**src/rtl/fp16_accumulator_if.sv**
```systemverilog
// rtl/fp16_accumulator_if.sv - operand stream and frame result bundle for fp16_accumulator
interface fp16_accumulator_if #(
  parameter int CNT_W = 8
);
  logic             in_valid;
  logic             in_ready;
  logic [15:0]      in_data;
  logic             in_sub;
  logic             in_last;
  logic             out_valid;
  logic             out_ready;
  logic [15:0]      out_sum;
  logic [CNT_W-1:0] out_count;
  logic             out_nan;
  logic             out_inf;
  logic             out_len_ovf;

  modport master (
    output in_valid, in_data, in_sub, in_last, out_ready,
    input  in_ready, out_valid, out_sum, out_count, out_nan, out_inf, out_len_ovf
  );

  modport slave (
    input  in_valid, in_data, in_sub, in_last, out_ready,
    output in_ready, out_valid, out_sum, out_count, out_nan, out_inf, out_len_ovf
  );
endinterface

```
**src/rtl/fp16_accumulator.sv**
```systemverilog
// rtl/fp16_accumulator.sv - framed fp16 running-sum accumulator around a combinational fpadder
module fpadder (
  input  logic [15:0] a,
  input  logic [15:0] b,
  input  logic        sub,
  output logic [15:0] s
);
  logic        sb;
  logic        a_nan, b_nan, a_inf, b_inf;
  logic [40:0] xa, xb, mag;
  logic        rs;
  logic [5:0]  msb, shift;
  logic [10:0] keep;
  logic        rnd, stk;
  logic [15:0] tmp;

  // Every finite fp16 value is an exact integer multiple of 2^-24; 41 bits hold any sum exactly.
  function automatic logic [40:0] to_fixed(input logic [15:0] v);
    logic [4:0] sh;
    sh = (v[14:10] == 5'd0) ? 5'd0 : v[14:10] - 5'd1;
    return {30'd0, (v[14:10] != 5'd0), v[9:0]} << sh;
  endfunction

  always_comb begin
    sb    = b[15] ^ sub;
    a_nan = (&a[14:10]) && (|a[9:0]);
    b_nan = (&b[14:10]) && (|b[9:0]);
    a_inf = (&a[14:10]) && !(|a[9:0]);
    b_inf = (&b[14:10]) && !(|b[9:0]);
    xa    = to_fixed(a);
    xb    = to_fixed(b);
    if (a[15] == sb) begin
      mag = xa + xb;
      rs  = a[15];
    end else if (xa >= xb) begin
      mag = xa - xb;
      rs  = a[15];
    end else begin
      mag = xb - xa;
      rs  = sb;
    end
    if (mag == 41'd0) rs = a[15] & sb;

    msb = 6'd0;
    for (int i = 0; i < 41; i++) begin
      if (mag[i]) msb = 6'(i);
    end

    shift = 6'd0;
    keep  = 11'd0;
    rnd   = 1'b0;
    stk   = 1'b0;
    if (msb <= 6'd10) begin
      tmp = {5'd0, mag[10:0]};
    end else begin
      // Round to nearest even; the carry out of the mantissa bumps the exponent naturally.
      shift = msb - 6'd10;
      keep  = 11'(mag >> shift);
      rnd   = mag[shift - 6'd1];
      stk   = |(mag & ((41'd1 << (shift - 6'd1)) - 41'd1));
      tmp   = {msb - 6'd9, keep[9:0]} + {15'd0, rnd & (stk | keep[0])};
    end

    if (tmp[15:10] >= 6'd31) s = {rs, 15'h7C00};
    else                     s = {rs, tmp[14:0]};

    if (a_nan || b_nan || (a_inf && b_inf && (a[15] != sb))) s = 16'h7E00;
    else if (a_inf)                                           s = a;
    else if (b_inf)                                           s = {sb, b[14:0]};
  end
endmodule

module fp16_accumulator #(
  parameter int CNT_W = 8
) (
  input  logic              clk,
  input  logic              rst_n,
  fp16_accumulator_if.slave bus
);
  typedef enum logic [1:0] {S_IDLE, S_ACC, S_DONE} state_t;

  state_t           state_q, state_d;
  logic [15:0]      acc_q, acc_d;
  logic [CNT_W-1:0] count_q, count_d;
  logic             nan_q, nan_d;
  logic             ovf_q, ovf_d;
  logic             ready_q, ready_d;
  logic [15:0]      sum_q, sum_d;
  logic [CNT_W-1:0] ocnt_q, ocnt_d;
  logic             onan_q, onan_d;
  logic             oinf_q, oinf_d;
  logic             oovf_q, oovf_d;

  logic [15:0]      add_s;
  logic             accept, step_nan, nan_now, sat, ovf_now;
  logic [15:0]      sum_now;
  logic [CNT_W-1:0] cnt_now;

  fpadder u_add (
    .a   (acc_q),
    .b   (bus.in_data),
    .sub (bus.in_sub),
    .s   (add_s)
  );

  assign accept   = bus.in_valid && ready_q;
  assign step_nan = (&add_s[14:10]) && (|add_s[9:0]);
  assign nan_now  = nan_q | step_nan;
  // A NaN anywhere in the frame pins the running sum to the canonical quiet NaN.
  assign sum_now  = nan_now ? 16'h7E00 : add_s;
  assign sat      = &count_q;
  assign cnt_now  = sat ? count_q : count_q + CNT_W'(1);
  assign ovf_now  = ovf_q | sat;

  always_comb begin
    state_d = state_q;
    acc_d   = acc_q;
    count_d = count_q;
    nan_d   = nan_q;
    ovf_d   = ovf_q;
    sum_d   = sum_q;
    ocnt_d  = ocnt_q;
    onan_d  = onan_q;
    oinf_d  = oinf_q;
    oovf_d  = oovf_q;
    case (state_q)
      S_IDLE, S_ACC: begin
        if (accept) begin
          acc_d   = sum_now;
          count_d = cnt_now;
          nan_d   = nan_now;
          ovf_d   = ovf_now;
          if (bus.in_last) begin
            state_d = S_DONE;
            sum_d   = sum_now;
            ocnt_d  = cnt_now;
            onan_d  = nan_now;
            oinf_d  = (&sum_now[14:10]) && !(|sum_now[9:0]);
            oovf_d  = ovf_now;
          end else begin
            state_d = S_ACC;
          end
        end
      end
      S_DONE: begin
        if (bus.out_ready) begin
          state_d = S_IDLE;
          acc_d   = 16'h0000;
          count_d = '0;
          nan_d   = 1'b0;
          ovf_d   = 1'b0;
        end
      end
      default: state_d = S_IDLE;
    endcase
    // Registered so that in_ready stays low while rst_n is asserted.
    ready_d = (state_d != S_DONE);
  end

  always_ff @(posedge clk or negedge rst_n) begin
    if (!rst_n) begin
      state_q <= S_IDLE;
      acc_q   <= 16'h0000;
      count_q <= '0;
      nan_q   <= 1'b0;
      ovf_q   <= 1'b0;
      ready_q <= 1'b0;
      sum_q   <= 16'h0000;
      ocnt_q  <= '0;
      onan_q  <= 1'b0;
      oinf_q  <= 1'b0;
      oovf_q  <= 1'b0;
    end else begin
      state_q <= state_d;
      acc_q   <= acc_d;
      count_q <= count_d;
      nan_q   <= nan_d;
      ovf_q   <= ovf_d;
      ready_q <= ready_d;
      sum_q   <= sum_d;
      ocnt_q  <= ocnt_d;
      onan_q  <= onan_d;
      oinf_q  <= oinf_d;
      oovf_q  <= oovf_d;
    end
  end

  assign bus.in_ready    = ready_q;
  assign bus.out_valid   = (state_q == S_DONE);
  assign bus.out_sum     = sum_q;
  assign bus.out_count   = ocnt_q;
  assign bus.out_nan     = onan_q;
  assign bus.out_inf     = oinf_q;
  assign bus.out_len_ovf = oovf_q;
endmodule
```
**src/flat_wrapper.sv**
```systemverilog
// flat-port wrapper written by rule: the top's interface ports become plain ports
module fp16_accumulator_flat 
#(
  parameter int CNT_W = 8
)
  (clk, rst_n, bus_in_valid, bus_in_data, bus_in_sub, bus_in_last, bus_out_ready, bus_in_ready, bus_out_valid, bus_out_sum, bus_out_count, bus_out_nan, bus_out_inf, bus_out_len_ovf);
  fp16_accumulator_if #(.CNT_W(CNT_W)) bus_i ();
  input  logic clk;
  input  logic rst_n;
  input wire logic [$bits(bus_i.in_valid)-1:0] bus_in_valid;
  input wire logic [$bits(bus_i.in_data)-1:0] bus_in_data;
  input wire logic [$bits(bus_i.in_sub)-1:0] bus_in_sub;
  input wire logic [$bits(bus_i.in_last)-1:0] bus_in_last;
  input wire logic [$bits(bus_i.out_ready)-1:0] bus_out_ready;
  output wire logic [$bits(bus_i.in_ready)-1:0] bus_in_ready;
  output wire logic [$bits(bus_i.out_valid)-1:0] bus_out_valid;
  output wire logic [$bits(bus_i.out_sum)-1:0] bus_out_sum;
  output wire logic [$bits(bus_i.out_count)-1:0] bus_out_count;
  output wire logic [$bits(bus_i.out_nan)-1:0] bus_out_nan;
  output wire logic [$bits(bus_i.out_inf)-1:0] bus_out_inf;
  output wire logic [$bits(bus_i.out_len_ovf)-1:0] bus_out_len_ovf;
  assign bus_i.in_valid = bus_in_valid;
  assign bus_i.in_data = bus_in_data;
  assign bus_i.in_sub = bus_in_sub;
  assign bus_i.in_last = bus_in_last;
  assign bus_i.out_ready = bus_out_ready;
  assign bus_in_ready = bus_i.in_ready;
  assign bus_out_valid = bus_i.out_valid;
  assign bus_out_sum = bus_i.out_sum;
  assign bus_out_count = bus_i.out_count;
  assign bus_out_nan = bus_i.out_nan;
  assign bus_out_inf = bus_i.out_inf;
  assign bus_out_len_ovf = bus_i.out_len_ovf;
  fp16_accumulator #(.CNT_W(CNT_W)) u_core (.clk(clk), .rst_n(rst_n), .bus(bus_i));
endmodule
```
**config.mk**
```make
export PLATFORM = asap7
export DESIGN_NAME = fp16_accumulator_flat
export DESIGN_NICKNAME = d
export VERILOG_FILES = /design/src/rtl/fp16_accumulator_if.sv /design/src/rtl/fp16_accumulator.sv /design/src/flat_wrapper.sv
export SDC_FILE = /design/constraint.sdc
export NUM_CORES = 1
export LEC_CHECK = 0
export BUFFER_PORTS_ARGS = -buffer_cell BUFx4_ASAP7_75t_R
export CAP_MARGIN = 5
export CORE_ASPECT_RATIO = 1.1
export CORE_MARGIN = 2
export CORE_UTILIZATION = 33
export CORNER = TC
export CTS_CLUSTER_DIAMETER = 30
export DETAILED_ROUTE_END_ITERATION = 12
export HOLD_SLACK_MARGIN = 12.0
export SYNTH_ARGS = -nofsm -noshare
export SYNTH_HDL_FRONTEND = slang
export SYNTH_SLANG_ARGS = --single-unit
```
**constraint.sdc**
```tcl
# times in ps, capacitances in fF
create_clock -name clk -period 1255 [get_ports clk]
set_input_delay 125.5 -clock clk [delete_from_list [all_inputs] [get_ports clk]]
set_output_delay 125.5 -clock clk [all_outputs]
set_load 0.5 [all_outputs]
```
**asap7_excerpts/config.mk**
```make
# Some lines of asap7/config.mk
# The design's config.mk overrides what is set with ?=.
export DONT_USE_CELLS          = *x1p*_ASAP7* *xp*_ASAP7*
export DONT_USE_CELLS          += SDF* ICG*
export MIN_ROUTING_LAYER       ?= M2
export MIN_CLK_ROUTING_LAYER   ?= M4
export MAX_ROUTING_LAYER       ?= M7
```
**asap7_excerpts/tech.lef**
```lef
# Some lines of asap7/lef/asap7_tech_1x_201209.lef
LAYER M1
  TYPE ROUTING ;
  DIRECTION VERTICAL ;
  PITCH 0.036 ;
  WIDTH 0.018 ;
END M1
LAYER M2
  TYPE ROUTING ;
  DIRECTION HORIZONTAL ;
  WIDTH 0.018 ;
  PITCH 0.045 0.036 ;
END M2
LAYER M3
  TYPE ROUTING ;
  DIRECTION VERTICAL ;
  PITCH 0.036 ;
  WIDTH 0.018 ;
END M3
LAYER M4
  TYPE ROUTING ;
  DIRECTION HORIZONTAL ;
  PITCH 0.048 ;
  WIDTH 0.024 ;
END M4
LAYER M5
  TYPE ROUTING ;
  DIRECTION VERTICAL ;
  PITCH 0.048 ;
  WIDTH 0.024 ;
END M5
LAYER M6
  TYPE ROUTING ;
  DIRECTION HORIZONTAL ;
  PITCH 0.064 ;
  WIDTH 0.032 ;
END M6
LAYER M7
  TYPE ROUTING ;
  DIRECTION VERTICAL ;
  PITCH 0.064 ;
  WIDTH 0.032 ;
  TYPE ROUTING ;
  DIRECTION VERTICAL ;
END M7
# Some lines of asap7/lef/asap7sc7p5t_28_R_1x_220121a.lef
SITE asap7sc7p5t
  CLASS CORE ;
  SIZE 0.054 BY 0.270 ;
END asap7sc7p5t
```
**asap7_excerpts/setRC.tcl**
```tcl
# Some lines of asap7/setRC.tcl
# kohm/um and fF/um, for estimates until the routed wires are extracted.
set_layer_rc -layer M2 -resistance 4.62311E-02 -capacitance 1.84542E-01
set_layer_rc -layer M3 -resistance 3.63251E-02 -capacitance 1.53955E-01
set_layer_rc -layer M4 -resistance 2.03083E-02 -capacitance 1.89434E-01
set_layer_rc -layer M5 -resistance 1.93005E-02 -capacitance 1.71593E-01
set_layer_rc -layer M6 -resistance 1.18619E-02 -capacitance 1.76146E-01
set_layer_rc -layer M7 -resistance 1.25311E-02 -capacitance 1.47030E-01
set_wire_rc -signal -resistance 3.23151E-02 -capacitance 1.73323E-01
set_wire_rc -clock -resistance 5.13971E-02 -capacitance 1.44549E-01
```
**asap7_excerpts/cells.lib**
```liberty
/* Parts of the Liberty data used for synthesis and timing (excerpt, values as in the source).
   Cells: for some kinds of gate, the type with the most total area after synthesis (run 1). Some
   cells of the worst setup path after layout (run 1) are included. Delay tables are given for some
   arcs of that path. Of an arc's conditions, only those that set its delay on the path are kept.
   The other tables are samples, cut to their first index points. All files have the units and
   conditions of the first. Everything else is left out. */
/* asap7/lib/NLDM/asap7sc7p5t_AO_RVT_TT_nldm_211120.lib.gz */
library (asap7sc7p5t_AO_RVT_TT_nldm_211120) {
  delay_model : table_lookup;
  capacitive_load_unit (1,ff);
  leakage_power_unit : "1pW";
  time_unit : "1ps";
  voltage_unit : "1V";
  input_threshold_pct_fall : 50;
  input_threshold_pct_rise : 50;
  nom_temperature : 25;
  nom_voltage : 0.7;
  output_threshold_pct_fall : 50;
  output_threshold_pct_rise : 50;
  slew_lower_threshold_pct_fall : 10;
  slew_lower_threshold_pct_rise : 10;
  slew_upper_threshold_pct_fall : 90;
  slew_upper_threshold_pct_rise : 90;
  operating_conditions (PVT_0P7V_25C) {
    process : 1;
    temperature : 25;
    voltage : 0.7;
  }
  lu_table_template (delay_template_7x7_x1) {
    variable_1 : input_net_transition;
    variable_2 : total_output_net_capacitance;
  }
  power_lut_template (power_template_7x7_x1) {
    variable_1 : input_transition_time;
    variable_2 : total_output_net_capacitance;
  }
  cell (AO21x1_ASAP7_75t_R) {
    area : 0.08748;
    leakage_power () {
      value : 121.333;
    }
    pin (Y) {
      direction : output;
      function : "(A1 * A2) + (B)";
      max_capacitance : 46.08;
      internal_power () {
        related_pin : "B";
        when : "(!A1 * !A2)";
        rise_power (power_template_7x7_x1) {
          index_1 ("5, 10");
          index_2 ("0.72, 1.44");
          values ( \
            "0.101072, 0.105126", \
            "0.096912, 0.100737" \
          );
        }
      }
    }
    pin (A1) {
      direction : input;
      capacitance : 0.556025;
      rise_capacitance : 0.556025;
      fall_capacitance : 0.547479;
    }
    pin (A2) {
      direction : input;
      capacitance : 0.57002;
      rise_capacitance : 0.57002;
      fall_capacitance : 0.56961;
    }
    pin (B) {
      direction : input;
      capacitance : 0.570737;
      rise_capacitance : 0.56451;
      fall_capacitance : 0.570737;
    }
  }
  cell (AOI22x1_ASAP7_75t_R) {
    area : 0.1458;
    pin (Y) {
      direction : output;
      function : "(!A1 * !B1) + (!A1 * !B2) + (!A2 * !B1) + (!A2 * !B2)";
      max_capacitance : 46.08;
      timing () {
        related_pin : "A1";
        timing_sense : negative_unate;
        timing_type : combinational;
        when : "(A2 * !B1 * B2)";
        cell_rise (delay_template_7x7_x1) {
          index_1 ("5, 10, 20, 40, 80, 160, 320");
          index_2 ("0.72, 1.44, 2.88, 5.76, 11.52, 23.04, 46.08");
          values ( \
            "11.9119, 14.7944, 20.4675, 31.5517, 53.8371, 98.3511, 187.298", \
            "13.4671, 16.2795, 21.9678, 33.1668, 55.4268, 99.8617, 188.826", \
            "16.7676, 19.6, 25.3211, 36.3943, 58.5969, 103.19, 192.053", \
            "21.9126, 25.5721, 31.938, 43.2274, 65.4232, 109.912, 199.118", \
            "28.8162, 33.653, 42.343, 56.1281, 79.0541, 123.412, 211.891", \
            "38.3388, 44.8957, 56.3302, 74.6588, 104.421, 150.916, 240.135", \
            "51.9331, 60.1786, 75.2712, 100.159, 138.981, 200.812, 295.481" \
          );
        }
      }
    }
    pin (A1) {
      direction : input;
      capacitance : 1.07125;
      rise_capacitance : 1.07125;
      fall_capacitance : 1.05369;
    }
    pin (A2) {
      direction : input;
      capacitance : 1.20547;
      rise_capacitance : 1.20541;
      fall_capacitance : 1.20547;
    }
    pin (B1) {
      direction : input;
      capacitance : 0.977455;
      rise_capacitance : 0.977455;
      fall_capacitance : 0.976512;
    }
    pin (B2) {
      direction : input;
      capacitance : 1.12135;
      rise_capacitance : 1.10734;
      fall_capacitance : 1.12135;
    }
  }
}
/* asap7/lib/NLDM/asap7sc7p5t_INVBUF_RVT_TT_nldm_220122.lib.gz */
library (asap7sc7p5t_INVBUF_RVT_TT_nldm_211120) {
  lu_table_template (delay_template_7x7_x1) {
    variable_1 : input_net_transition;
    variable_2 : total_output_net_capacitance;
  }
  cell (BUFx6f_ASAP7_75t_R) {
    area : 0.1458;
    pin (Y) {
      direction : output;
      function : "A";
      max_capacitance : 184.32;
      timing () {
        related_pin : "A";
        timing_sense : positive_unate;
        timing_type : combinational;
        cell_fall (delay_template_7x7_x1) {
          index_1 ("5, 10, 20, 40, 80, 160, 320");
          index_2 ("2.88, 5.76, 11.52, 23.04, 46.08, 92.16, 184.32");
          values ( \
            "15.8558, 18.1043, 21.8641, 28.5753, 41.4033, 66.7055, 117.228", \
            "17.6858, 19.9362, 23.7036, 30.4251, 43.2495, 68.5685, 119.083", \
            "21.2604, 23.4789, 27.2467, 33.9522, 46.7578, 72.028, 122.543", \
            "27.2737, 29.6023, 33.501, 40.2615, 53.0502, 78.4474, 128.971", \
            "35.5785, 38.1133, 42.1747, 49.1103, 61.9839, 87.2891, 137.748", \
            "46.8189, 49.6562, 54.0969, 61.3466, 74.2953, 99.6163, 150.213", \
            "62.2754, 65.5446, 70.569, 78.3292, 91.6669, 116.761, 167" \
          );
        }
      }
    }
    pin (A) {
      direction : input;
      capacitance : 1.20287;
      rise_capacitance : 1.20169;
      fall_capacitance : 1.20287;
    }
  }
}
/* asap7/lib/NLDM/asap7sc7p5t_OA_RVT_TT_nldm_211120.lib.gz */
library (asap7sc7p5t_OA_RVT_TT_nldm_211120) {
  cell (OA21x2_ASAP7_75t_R) {
    area : 0.10206;
    leakage_power () {
      value : 177.822;
    }
    pin (Y) {
      direction : output;
      function : "(A1 * B) + (A2 * B)";
      max_capacitance : 92.16;
    }
    pin (A1) {
      direction : input;
      capacitance : 0.554684;
      rise_capacitance : 0.547145;
      fall_capacitance : 0.554684;
    }
    pin (A2) {
      direction : input;
      capacitance : 0.584891;
      rise_capacitance : 0.583924;
      fall_capacitance : 0.584891;
    }
    pin (B) {
      direction : input;
      capacitance : 0.572654;
      rise_capacitance : 0.572654;
      fall_capacitance : 0.565111;
    }
  }
}
/* asap7/lib/NLDM/asap7sc7p5t_SEQ_RVT_TT_nldm_220123.lib */
library (asap7sc7p5t_SEQ_RVT_TT_nldm_220123) {
  cell (DFFASRHQNx1_ASAP7_75t_R) {
    area : 0.37908;
    leakage_power () {
      value : 288.555;
    }
    pin (QN) {
      direction : output;
      function : "IQN";
      max_capacitance : 46.08;
    }
    pin (CLK) {
      direction : input;
      capacitance : 0.462899;
      rise_capacitance : 0.462899;
      fall_capacitance : 0.461096;
    }
    pin (D) {
      direction : input;
      capacitance : 0.561679;
      rise_capacitance : 0.561679;
      fall_capacitance : 0.558755;
    }
    pin (RESETN) {
      direction : input;
      capacitance : 0.73979;
      rise_capacitance : 0.73979;
      fall_capacitance : 0.737324;
    }
    pin (SETN) {
      direction : input;
      capacitance : 1.07945;
      rise_capacitance : 1.07724;
      fall_capacitance : 1.07945;
    }
    ff (IQN,IQNN) {
      clear : "!SETN";
      clocked_on : "CLK";
      next_state : "!D";
      preset : "!RESETN";
    }
  }
}
/* asap7/lib/NLDM/asap7sc7p5t_SIMPLE_RVT_TT_nldm_211120.lib.gz */
library (asap7sc7p5t_SIMPLE_RVT_TT_nldm_211120) {
  lu_table_template (delay_template_7x7_x1) {
    variable_1 : input_net_transition;
    variable_2 : total_output_net_capacitance;
  }
  cell (AND2x2_ASAP7_75t_R) {
    area : 0.08748;
    leakage_power () {
      value : 149.786;
    }
    pin (Y) {
      direction : output;
      function : "(A * B)";
      max_capacitance : 92.16;
    }
    pin (A) {
      direction : input;
      capacitance : 0.483326;
      rise_capacitance : 0.483326;
      fall_capacitance : 0.470103;
    }
    pin (B) {
      direction : input;
      capacitance : 0.526322;
      rise_capacitance : 0.526025;
      fall_capacitance : 0.526322;
    }
  }
  cell (NAND2x1_ASAP7_75t_R) {
    area : 0.08748;
    leakage_power () {
      value : 91.2355;
    }
    pin (Y) {
      direction : output;
      function : "(!A) + (!B)";
      max_capacitance : 46.08;
    }
    pin (A) {
      direction : input;
      capacitance : 0.990183;
      rise_capacitance : 0.990183;
      fall_capacitance : 0.953971;
    }
    pin (B) {
      direction : input;
      capacitance : 0.990331;
      rise_capacitance : 0.988843;
      fall_capacitance : 0.990331;
    }
  }
  cell (NAND3x1_ASAP7_75t_R) {
    area : 0.16038;
    pin (Y) {
      direction : output;
      function : "(!A) + (!B) + (!C)";
      max_capacitance : 46.08;
      timing () {
        related_pin : "A";
        timing_sense : negative_unate;
        timing_type : combinational;
        cell_rise (delay_template_7x7_x1) {
          index_1 ("5, 10, 20, 40, 80, 160, 320");
          index_2 ("0.72, 1.44, 2.88, 5.76, 11.52, 23.04, 46.08");
          values ( \
            "9.71966, 12.912, 18.8652, 30.5001, 53.3119, 98.8595, 189.72", \
            "11.3583, 14.5689, 20.5383, 32.164, 55.0743, 100.603, 191.537", \
            "14.7133, 18.0417, 23.9237, 35.6687, 58.6012, 104.261, 195.142", \
            "19.5648, 24.0707, 31.2752, 42.906, 65.9822, 111.641, 202.353", \
            "26.5567, 32.7135, 42.4809, 57.1738, 81.1488, 126.105, 217.32", \
            "37.1159, 45.3909, 58.5854, 78.8915, 109.682, 156.915, 247.111", \
            "53.4561, 64.2984, 82.1594, 109.106, 151.982, 214.241, 308.337" \
          );
        }
      }
    }
    pin (A) {
      direction : input;
      capacitance : 1.29358;
      rise_capacitance : 1.29249;
      fall_capacitance : 1.29358;
    }
    pin (B) {
      direction : input;
      capacitance : 1.26033;
      rise_capacitance : 1.26033;
      fall_capacitance : 1.20717;
    }
    pin (C) {
      direction : input;
      capacitance : 1.208;
      rise_capacitance : 1.208;
      fall_capacitance : 1.14982;
    }
  }
}
```
# The excerpt's cells in the synthesized netlist (run 1)
[synth_cells_by_type]
columns = ["lib_cell", "count", "area_um2"]
rows = [
  ["AO21x1", 249, 21.783],
  ["DFFASRHQNx1", 56, 21.228],
  ["AND2x2", 212, 18.546],
  ["NAND2x1", 189, 16.534],
  ["OA21x2", 151, 15.411],
  ["NAND3x1", 26, 4.170],
  ["AOI22x1", 23, 3.353],
  ["BUFx6f", 14, 2.041],
  ["other types (49)", 1818, 201.087],
  ["total", 2738, 304.153],
]

# Slew, load and delay along the final worst setup path (run 1)
# Extracted parasitics: loads include the wires, and delays are computed at the effective capacitance, not at the whole load.
[layout_path_start]
kind = "register to register"
launch_clk_at_ps = 50.7
[layout_arcs]
columns = ["lib_cell", "arc", "edge_in_out", "wire_delay_in_ps", "input_slew_ps", "load_fF", "cell_delay_ps", "out_arrival_ps"]
rows = [
  ["DFFASRHQNx1", "CLK->QN", "rise->fall", 0.0, 21.5, 3.46, 75.2, 125.9],
  ["BUFx6f", "A->Y", "fall->fall", 0.6, 43.1, 6.63, 30.5, 157.0],
  ["BUFx3", "A->Y", "fall->fall", 1.1, 14.3, 1.38, 19.8, 177.8],
  ["NAND3x1", "A->Y", "fall->rise", 0.1, 7.9, 5.87, 31.2, 209.2],
  ["OA21x2", "A1->Y", "rise->rise", 1.0, 65.6, 4.77, 44.1, 254.2],
  ["BUFx3", "A->Y", "rise->rise", 0.5, 28.1, 7.15, 30.7, 285.5],
  ["AND3x1", "A->Y", "rise->rise", 0.8, 26.3, 1.34, 30.8, 317.0],
  ["AO21x1", "A2->Y", "rise->rise", 0.1, 18.3, 3.47, 32.2, 349.3],
  ["INVx1", "A->Y", "rise->fall", 0.4, 35.5, 1.99, 19.2, 368.9],
  ["FAx1", "A->CON", "fall->rise", 0.1, 22.2, 1.39, 29.9, 398.9],
  ["INVx1", "A->Y", "rise->fall", 0.1, 46.8, 1.28, 17.7, 416.6],
  ["AND3x1", "C->Y", "fall->fall", 0.1, 19.6, 2.11, 25.2, 441.9],
  ["(+15 left out)", "n/a", "n/a", "n/a", "n/a", "n/a", "n/a", "n/a"],
  ["XNOR2x1", "A->Y", "fall->fall", 0.2, 21.8, 6.38, 38.8, 967.6],
  ["OR3x2", "A->Y", "fall->fall", 1.6, 48.3, 2.70, 48.1, 1017.3],
  ["OR3x1", "A->Y", "fall->fall", 0.2, 19.6, 0.53, 28.6, 1046.1],
  ["OA211x2", "C->Y", "fall->fall", 0.0, 10.4, 1.13, 37.9, 1084.0],
  ["AOI22x1", "A1->Y", "fall->rise", 0.1, 14.2, 2.05, 20.0, 1104.1],
  ["AND4x2", "A->Y", "rise->rise", 0.3, 28.1, 3.53, 45.1, 1149.5],
  ["NAND3x2", "B->Y", "rise->fall", 0.3, 26.7, 4.28, 17.3, 1167.0],
  ["AO32x1", "B1->Y", "fall->fall", 1.3, 22.8, 1.00, 34.7, 1203.0],
  ["OA221x2", "A2->Y", "fall->fall", 0.1, 13.6, 3.26, 43.4, 1246.5],
  ["OR3x2", "A->Y", "fall->fall", 0.2, 20.2, 4.55, 44.2, 1290.9],
  ["OR2x6", "A->Y", "fall->fall", 0.2, 26.4, 8.11, 35.7, 1326.9],
  ["OAI22x1", "B2->Y", "fall->rise", 1.1, 22.4, 0.81, 17.9, 1345.9],
]
[layout_capture]
arrival_ps = 1346.0
required_time_ps = 1284.1
slack_ps = -61.9

==> results.toml, run 1 <==
[worst_setup_path]
start_kind = "flip-flop"
ff2ff_path_depth = 38
cp_slowest_cell = "DFFASRHQNx1"
slowest_delay_ps = 75
r2r_start = "u_core.acc_q[10]"
cp_common_cell = "BUFx3"
critPathLaunch = "u_core.acc_q[10]"
crit_fanout = 8
cp_data_required_time_ps = 1284
endpoint_kind = "flip-flop"
crit_arrival_ps = 1346
worstSetupPathType = "flip-flop to flip-flop"

[clock_tree]
cts.path.max_buffers = 2
path_clk_slew_ps = 22
cts_buffers = 5
clk_latency_ps = 51
cts_htree_levels = 2
cts-root-buf = "BUFx8"
cts_tree = "built"
clock_sinks = 56

[drt]
finalWirelength_um = 11100
first_pass_iters = 5
wl_per_cell_um = 2.87
antenna_left = 0
via_count = 32200
viasPerCell = 8.30
drtIter0Drc = 905
drc = 0

[floorplan]
die_h_um = 35.8
num_rows = 117
chipWidth_um = 32.9
die_area_um2 = 1180
ios = 51
start_util_pct = 33.3
core_area_um2 = 913

[sta]
clock_skew_ps = 3.73
finalCritPeriodShare_pct = 105
setup_ws_ps = -61.9
layout_min_cycle_time_ps = 1317
tightest_slew_ps = 177
hold_viol_final = 0
rsz0062_at_grt = "yes"
maxSlewHeadroom_pct = 44.5
fmax_ghz = 0.759
finalSetupViolCount = 30
final_max_slew_viol_count = 0

[placed_design]
dp_hpwl_um = 9550
io_buffers = 50
gp_congestion = 0.668

[yosys]
synth_top_cell_area_share_pct = 7.16
yosysWarnings = 1
synth_cell_type_count = 57
yosysMostFrequentCell = "AO21x1"
ys_seq_area_share_pct = 6.98
synth_area_leaders = "AO21x1 7.2%, DFFASRHQNx1 7.0%, AND2x2 6.1%"
syn_area_um2 = 304
syn_inst = 2738
yosys.area.top_type = "AO21x1"
synth_common_cells = "249 x AO21x1, 212 x AND2x2, 189 x NAND2x1, 158 x AND3x1, 152 x OR3x1"
async_flop_share_pct = 100
syn_area_per_cell_um2 = 0.111
synth_ff_type = "DFFASRHQNx1"
synth-seq-cells = 56

[cells_and_area]
multi_input_area_um2 = 261
fin_nets = 3615
fill_cells = 4892
area_delta_synth_final_pct = 29.1
n_antenna_cell = 0
post-route-util_pct = 43.0
regArea_um2 = 21.2
layout-drive-gt1-share_pct = 53.0

[min_path]
hold_path_depth = 1
hold_class = "flip-flop to flip-flop"
min-delay-start = "u_core.ovf_q"

[grt]
grt_max_degree = 57
grt_pass1_vias = 27600
track_usage_pct = 10.8
grt_pass1_wl_um = 16100
grt_overflow = 0

[run_status]
outcome = "finished, violations left"
violations = "negative setup slack"

[job]
max-cap-violations = 0
## worst max-delay path: cells and delay by family, from the launching register on
kind	cells	cell delay, ps
AOI/OAI and AO/OA	15	490
xor gates and xnor gates	1	39
adders and majority gates	1	30
buffers and inverters	7	180
DFF	1	75
and+or+nand+nor	14	466
## path summary, 6_finish.rpt
path	end	slack, ps
worst max-delay path	u_core.acc_q[2]	-62
worst min-delay path	u_core.ovf_q	57
worst max register to register	u_core.acc_q[2]	-62
worst min register to register	u_core.ovf_q	57
max in group asynchronous	u_core.count_q[0]	1126
min in group asynchronous	u_core.bus.in_ready	99
## logic make-up (layout without fill, tap and decap cells)
| logic type | count (synthesis) | count (layout) | share of synthesized area [%] |
|---|---|---|---|
| compound gates | 988 | 989 | 40.5 |
| other cells | 1 | 56 | 0.0144 |
| flops | 56 | 56 | 6.98 |
| simple gates | 1161 | 1161 | 35.8 |
| xor+xnor | 106 | 107 | 5.60 |
| fa+ha+maj | 75 | 75 | 3.38 |
| buf+inv | 351 | 1144 | 7.70 |
## layout by cell type (no fill, tap or decap), types with 66 or more instances in the layout
| cell | n |
|---|---|
| BUFx3 | 867 |
| AO21x1 | 248 |
| AND2x2 | 210 |
| NAND2x1 | 186 |
| AND3x1 | 155 |
| OA21x2 | 151 |
| OR3x1 | 151 |
| INVx1 | 145 |
| OA211x2 | 117 |
| NOR2x1 | 115 |
| OR2x2 | 95 |
| XNOR2x2 | 78 |
| OAI21x1 | 72 |
| OR4x1 | 69 |
| MAJx2 | 69 |
| BUFx6f | 69 |
| AOI21x1 | 67 |
| AND4x1 | 66 |
## sequential cells by signal, summed over array words and instances, names as in the netlist
signal / count
u_core.acc_q: 16
u_core.bus.in_ready: 1
u_core.bus.out_count: 8
u_core.bus.out_inf: 1
u_core.bus.out_len_ovf: 1
u_core.bus.out_nan: 1
u_core.bus.out_sum: 16
u_core.count_q: 8
u_core.nan_q: 1
u_core.ovf_q: 1
u_core.state_q: 2
## layer usage
metal	up-vias	routed length [µm]	global-route usage, %
M7	-	0	0
M6	0	1	0
M5	4	374	2.06
M4	249	1310	1.70
M3	2483	5630	23.7
M2	17600	3830	24.4
M1	11900	-	-
## repair_timing
| action | in CTS | in global routing |
|---|---|---|
| pin swaps | 55 | 9 |
| hold buffers | 0 | 0 |
| resized for setup | 26 | 6 |
| endpoints found under the hold margin | 0 | 0 |
| setup buffers | 23 | 7 |
| endpoints found under the setup margin | 31 | 31 |
| gates cloned | 2 | 0 |
## final cells by class
type                       count  share of cell area (%)
multi-input combinational   2332                    66.5
timing repair buffer         989                    23.3
sequential                    56                    5.41
tap                          293                    2.18
inverter                     147                    1.65
tie                           56                   0.624
clock buffer                   5                   0.223
clock inverter                 3                   0.137
## per-stage QoR
stage | setup TNS (ps) | worst slack [ps] | hold slack [ps] | instance area (µm²) | instances
floorplan | -2412 | -112 | 54.5 | 308 | 2793
global placement | -3226 | -125 | 56.7 | 387 | 3846
detailed placement | -3404 | -131 | 56.9 | 387 | 3846
finish | -1376 | -61.9 | 56.6 | 393 | 3881
CTS | -910 | -45.4 | 56.4 | 392 | 3877
global route | -2081 | -83.4 | 57.7 | 393 | 3881
Power of run 1 is not shown: default switching activity piles up to over one toggle a cycle in this logic, so the estimate is an artifact.
==> run 2, diff against run 1 <==
--- a/config.mk
+++ b/config.mk
@@ -5,7 +5,6 @@
 export SDC_FILE = /design/constraint.sdc
 export NUM_CORES = 1
 export LEC_CHECK = 0
-export BUFFER_PORTS_ARGS = -buffer_cell BUFx4_ASAP7_75t_R
 export CAP_MARGIN = 5
 export CORE_ASPECT_RATIO = 1.1
 export CORE_MARGIN = 2
@@ -13,6 +12,8 @@
 export CORNER = TC
 export CTS_CLUSTER_DIAMETER = 30
 export DETAILED_ROUTE_END_ITERATION = 12
+export DONT_BUFFER_PORTS = 1
+export GPL_TIMING_DRIVEN = 0
 export HOLD_SLACK_MARGIN = 12.0
 export SYNTH_ARGS = -nofsm -noshare
 export SYNTH_HDL_FRONTEND = slang
==> run 2 against run 1 <==
The flow still finishes with violations (negative setup slack). Die area unchanged. Register-to-register slack worse by 30 ps. Worst setup slack lost 31 ps. Fmax shrank 2.3%. Critical endpoint is now u_core.bus.out_sum[3]. Largest cell class unchanged. Sequential cell count is the same. Global-route usage about the same. Count of clock-buffer cells in the layout is the same. Cell count decreased by 15%. Core utilization down 5.4 points. Critical path depth up 2.
==> results.toml, run 2 (same netlist as run 1, synthesis figures left out) <==
[cells_and_area]
regArea_um2 = 21.2
area_delta_synth_final_pct = 12.9
layout_commonest_cell = "BUFx3"
multi_input_area_um2 = 265
layout-drive-gt1-share_pct = 46.5
n_antenna_cell = 0
fin_nets = 3037
stdcell_count = 3302
final_area_um2 = 344
layout_common_cells = "241 x BUFx3, 231 x AO21x1, 205 x AND2x2"
fill_cells = 4789

[grt]
grt_overflow = 0
grt_max_degree = 57
track_usage_pct = 10.8
grt_pass1_vias = 25200
grt_pass1_wl_um = 15800

[worst_setup_path]
cp_slowest_cell = "OR3x2"
crit_arrival_ps = 1381
crit_fanout = 10
cp_data_required_time_ps = 1288
worstSetupPathType = "input pin to flip-flop"
start_kind = "input pin"
cp_common_cell = "OR3x2"
slowest_delay_ps = 50
endpoint_kind = "flip-flop"
ff2ff_path_depth = 40

[drt]
via_count = 30600
viasPerCell = 9.25
drc = 0
first_pass_iters = 4
antenna_left = 0
drtIter0Drc = 886
finalWirelength_um = 11300
wl_per_cell_um = 3.43

[clock_tree]
clock_sinks = 56
cts_htree_levels = 2
ctsHoldBuffers = 0
cts_buffers = 5
cts_tree = "built"
path_clk_slew_ps = 22
cts-root-buf = "BUFx8"
cts.path.max_buffers = 2
clk_latency_ps = 52

[sta]
tightest_slew_ps = 86.7
finalCritPeriodShare_pct = 107
hold_viol_final = 0
layout_min_cycle_time_ps = 1348
setup_ws_ps = -92.9
rsz0062_at_grt = "yes"
fmax_ghz = 0.742
finalSetupViolCount = 31
maxSlewHeadroom_pct = 72.9
final_max_slew_viol_count = 0
clock_skew_ps = 5.34

[placed_design]
place_ws_ps = -277
gp_congestion = 0.655
io_buffers = 0
place_area_um2 = 316
dpl.cell_count = 3086
dp_hpwl_um = 9000

[floorplan]
ios = 51
die_area_um2 = 1180
core_area_um2 = 913
die_h_um = 35.8
num_rows = 117
start_util_pct = 33.3
chipWidth_um = 32.9

[min_path]
hold_class = "input pin to async pin"

[run_status]
outcome = "finished, violations left"
violations = "negative setup slack"

[job]
max-cap-violations = 0
run 2: final timing paths:
path / from / endpoint / slack (ps)
max: bus_in_data[10] / u_core.bus.out_sum[3] / -93
min: rst_n / u_core.bus.out_count[0] / 48
max reg2reg: u_core.acc_q[11] / u_core.bus.out_sum[3] / -92
min reg2reg: u_core.bus.out_count[1] / u_core.bus.out_count[1] / 57
max in group asynchronous: rst_n / u_core.bus.out_sum[7] / 1186
min in group clk: u_core.bus.out_count[1] / u_core.bus.out_count[1] / 57
run 2: what timing repair did:
action	in CTS	in global routing
cloned	6	2
pin swaps	143	94
setup endpoints to repair	31	31
setup buffers	159	55
resized for setup	159	38
run 2: cell type report:
type | count | share of cell area (%)
Buffer | 191 | 5.47
Tie cell | 56 | 0.713
Timing Repair Buffer | 219 | 5.90
Tap cell | 293 | 2.49
Clock inverter | 2 | 0.0424
Multi-Input combinational cell | 2333 | 77.0
Clock buffer | 5 | 0.255
Inverter | 147 | 1.91
Sequential cell | 56 | 6.18
run 2: metal layers:
layer  part of all wire [%]  global-route usage (%)  vias to the layer above  wire length (µm)
M1                        -                       -                    10700                 -
M2                       33                    24.0                    16800              3780
M3                       49                    22.7                     2707              5550
M4                       12                    1.92                      310              1340
M5                      5.2                    3.36                       10               586
M6                    0.053                  0.0155                        8                 6
M7                     0.39                   0.386                        -                44
run 2: stage by stage:
stage / util (%) / hold slack, ps / setup TNS, ps
after global routing: 37.6 / 47.2 / -2628
final: 37.6 / 48.3 / -2054
after global placement: 34.7 / 57.0 / -7651
after detailed placement: 34.7 / 57.7 / -7583
after CTS: 36.9 / 49.3 / -1569
after floorplan: - / 54.5 / -2412
run 2: critical path, delay by kind of cell:
family                     cells  cell delay [ps]
AOI/OAI and AO/OA             14              453
and+or+nand+nor               15              472
buffers and inverters          7              171
adders and majority gates      2               67
xor gates and xnor gates       2               73
Power of run 2 is left out for the same reason.
==> run 3, diff against run 2 <==
--- a/config.mk
+++ b/config.mk
@@ -15,6 +15,7 @@
 export DONT_BUFFER_PORTS = 1
 export GPL_TIMING_DRIVEN = 0
 export HOLD_SLACK_MARGIN = 12.0
+export PLACE_DENSITY = 0.55
 export SYNTH_ARGS = -nofsm -noshare
 export SYNTH_HDL_FRONTEND = slang
 export SYNTH_SLANG_ARGS = --single-unit
==> run 3 against run 2 <==
The run still ends with negative setup slack unresolved. Count of clock-buffer cells in the layout is the same. Clock skew shrank 0.57 ps. Critical path depth shrank 3. Routed wire length grew 2.5%. Cell count shrank 1.8%. Register-to-register slack lost 22 ps. Worst hold slack lost 0.83 ps. Global-route usage grew 0.36 points.
==> results.toml, run 3 (same netlist as run 1, synthesis figures left out) <==
[floorplan]
num_rows = 117
die_area_um2 = 1180
die_h_um = 35.8
ios = 51
core_area_um2 = 913
start_util_pct = 33.3
chipWidth_um = 32.9

[clock_tree]
clock_sinks = 56
cts_htree_levels = 2
clk_latency_ps = 52
cts-root-buf = "BUFx8"
ctsHoldBuffers = 0
path_clk_slew_ps = 23
cts_buffers = 5
cts.path.max_buffers = 2
cts_tree = "built"

[worst_setup_path]
crit_fanout = 10
cp_data_required_time_ps = 1301
cp_slowest_cell = "DFFASRHQNx1"
start_kind = "flip-flop"
endpoint_kind = "flip-flop"
worstSetupPathType = "flip-flop to flip-flop"
cp_common_cell = "BUFx6f"
crit_arrival_ps = 1415
slowest_delay_ps = 65

[cells_and_area]
fill_cells = 4784
fin_nets = 2975
layout_commonest_cell = "AO21x1"
n_antenna_cell = 0
area_delta_synth_final_pct = 11.0
layout-drive-gt1-share_pct = 44.7
layout_common_cells = "236 x AO21x1, 204 x AND2x2, 181 x NAND2x1"
post-route-util_pct = 37.0

[placed_design]
dp_hpwl_um = 9280
gp_congestion = 0.669
io_buffers = 0

[sta]
final_max_slew_viol_count = 0
setup_ws_ps = -114
tightest_slew_ps = 92.5
maxSlewHeadroom_pct = 71.1
layout_min_cycle_time_ps = 1369
finalCritPeriodShare_pct = 109
fmax_ghz = 0.730
clock_skew_ps = 4.78
rsz0062_at_grt = "yes"
holdWs_ps = 47.4
finalSetupViolCount = 31
hold_viol_final = 0
fin_setup_tns_ps = -2699

[drt]
first_pass_iters = 4
viasPerCell = 9.35
drc = 0
drtIter0Drc = 863
wl_per_cell_um = 3.58
via_count = 30300
antenna_left = 0
finalWirelength_um = 11600

[grt]
track_usage_pct = 11.2
grt_pass1_vias = 25200
grt_pass1_wl_um = 16200
grt_overflow = 0
grt_max_degree = 57

[run_status]
outcome = "finished, violations left"
violations = "negative setup slack"

[min_path]
hold_class = "input pin to async pin"

[job]
max-cap-violations = 0
run 3: cell count changes in the layout (fill, tap and decap cells not counted), moves of 4 or more:
cell	before	now
AO221x2	8	4
BUFx3	241	178
BUFx2	91	96
AO21x1	231	236
AO21x2	20	15
AO221x1	37	41
run 3: area by class of cell:
cell class	count	area (µm²)	share of cell area, %
multi-input combinational	2330	264	78.1
sequential	56	21.2	6.29
buffer	190	18.6	5.52
timing repair buffer	161	15.2	4.50
tap	293	8.54	2.53
inverter	147	6.55	1.94
tie	56	2.45	0.725
clock buffer	5	0.875	0.259
clock inverter	3	0.525	0.155
run 3: metal layers:
metal | track usage, % | vias to the layer above | routed length (µm)
M1 | - | 10600 | -
M2 | 25.7 | 17000 | 4120
M3 | 23.6 | 2438 | 5760
M4 | 1.92 | 272 | 1270
M5 | 2.44 | 10 | 411
M6 | 0 | 2 | 6
M7 | 0.141 | - | 16
run 3: per-stage QoR:
step           setup WS (ps)  cells  cell area (µm²)
2_1_floorplan           -112   2793              308
3_3_place_gp            -281   3086              316
3_5_place_dp            -283   3086              316
4_1_cts                -90.5   3215              335
5_1_grt                 -128   3241              338
6_report                -114   3241              338
run 3: critical path: cells and delay by family (launching register included):
kind / cells / cell delay [ps]
AO/OA/AOI/OAI: 15 / 541
XOR/XNOR: 3 / 149
buffers and inverters: 7 / 197
flip-flops: 1 / 65
AND/OR/NAND/NOR: 12 / 388
run 3: final timing paths:
kind	startpoint	to	slack, ps	cells after the start
hold / removal	rst_n	u_core.acc_q[12]	47	0
min in group clk	u_core.bus.out_count[1]	u_core.bus.out_count[1]	56	1
setup reg to reg	u_core.acc_q[10]	u_core.bus.out_inf	-114	37
setup / recovery	u_core.acc_q[10]	u_core.bus.out_inf	-114	37
max in group asynchronous	rst_n	u_core.count_q[6]	1189	0
hold reg to reg	u_core.bus.out_count[1]	u_core.bus.out_count[1]	56	1
run 3: repair_timing:
action | in CTS | in global routing
pin swaps | 135 | 31
cloned | 1 | 2
resized for setup | 146 | 20
setup buffers | 131 | 27
setup endpoints to repair | 31 | 31
Power of run 3 is left out for the same reason.
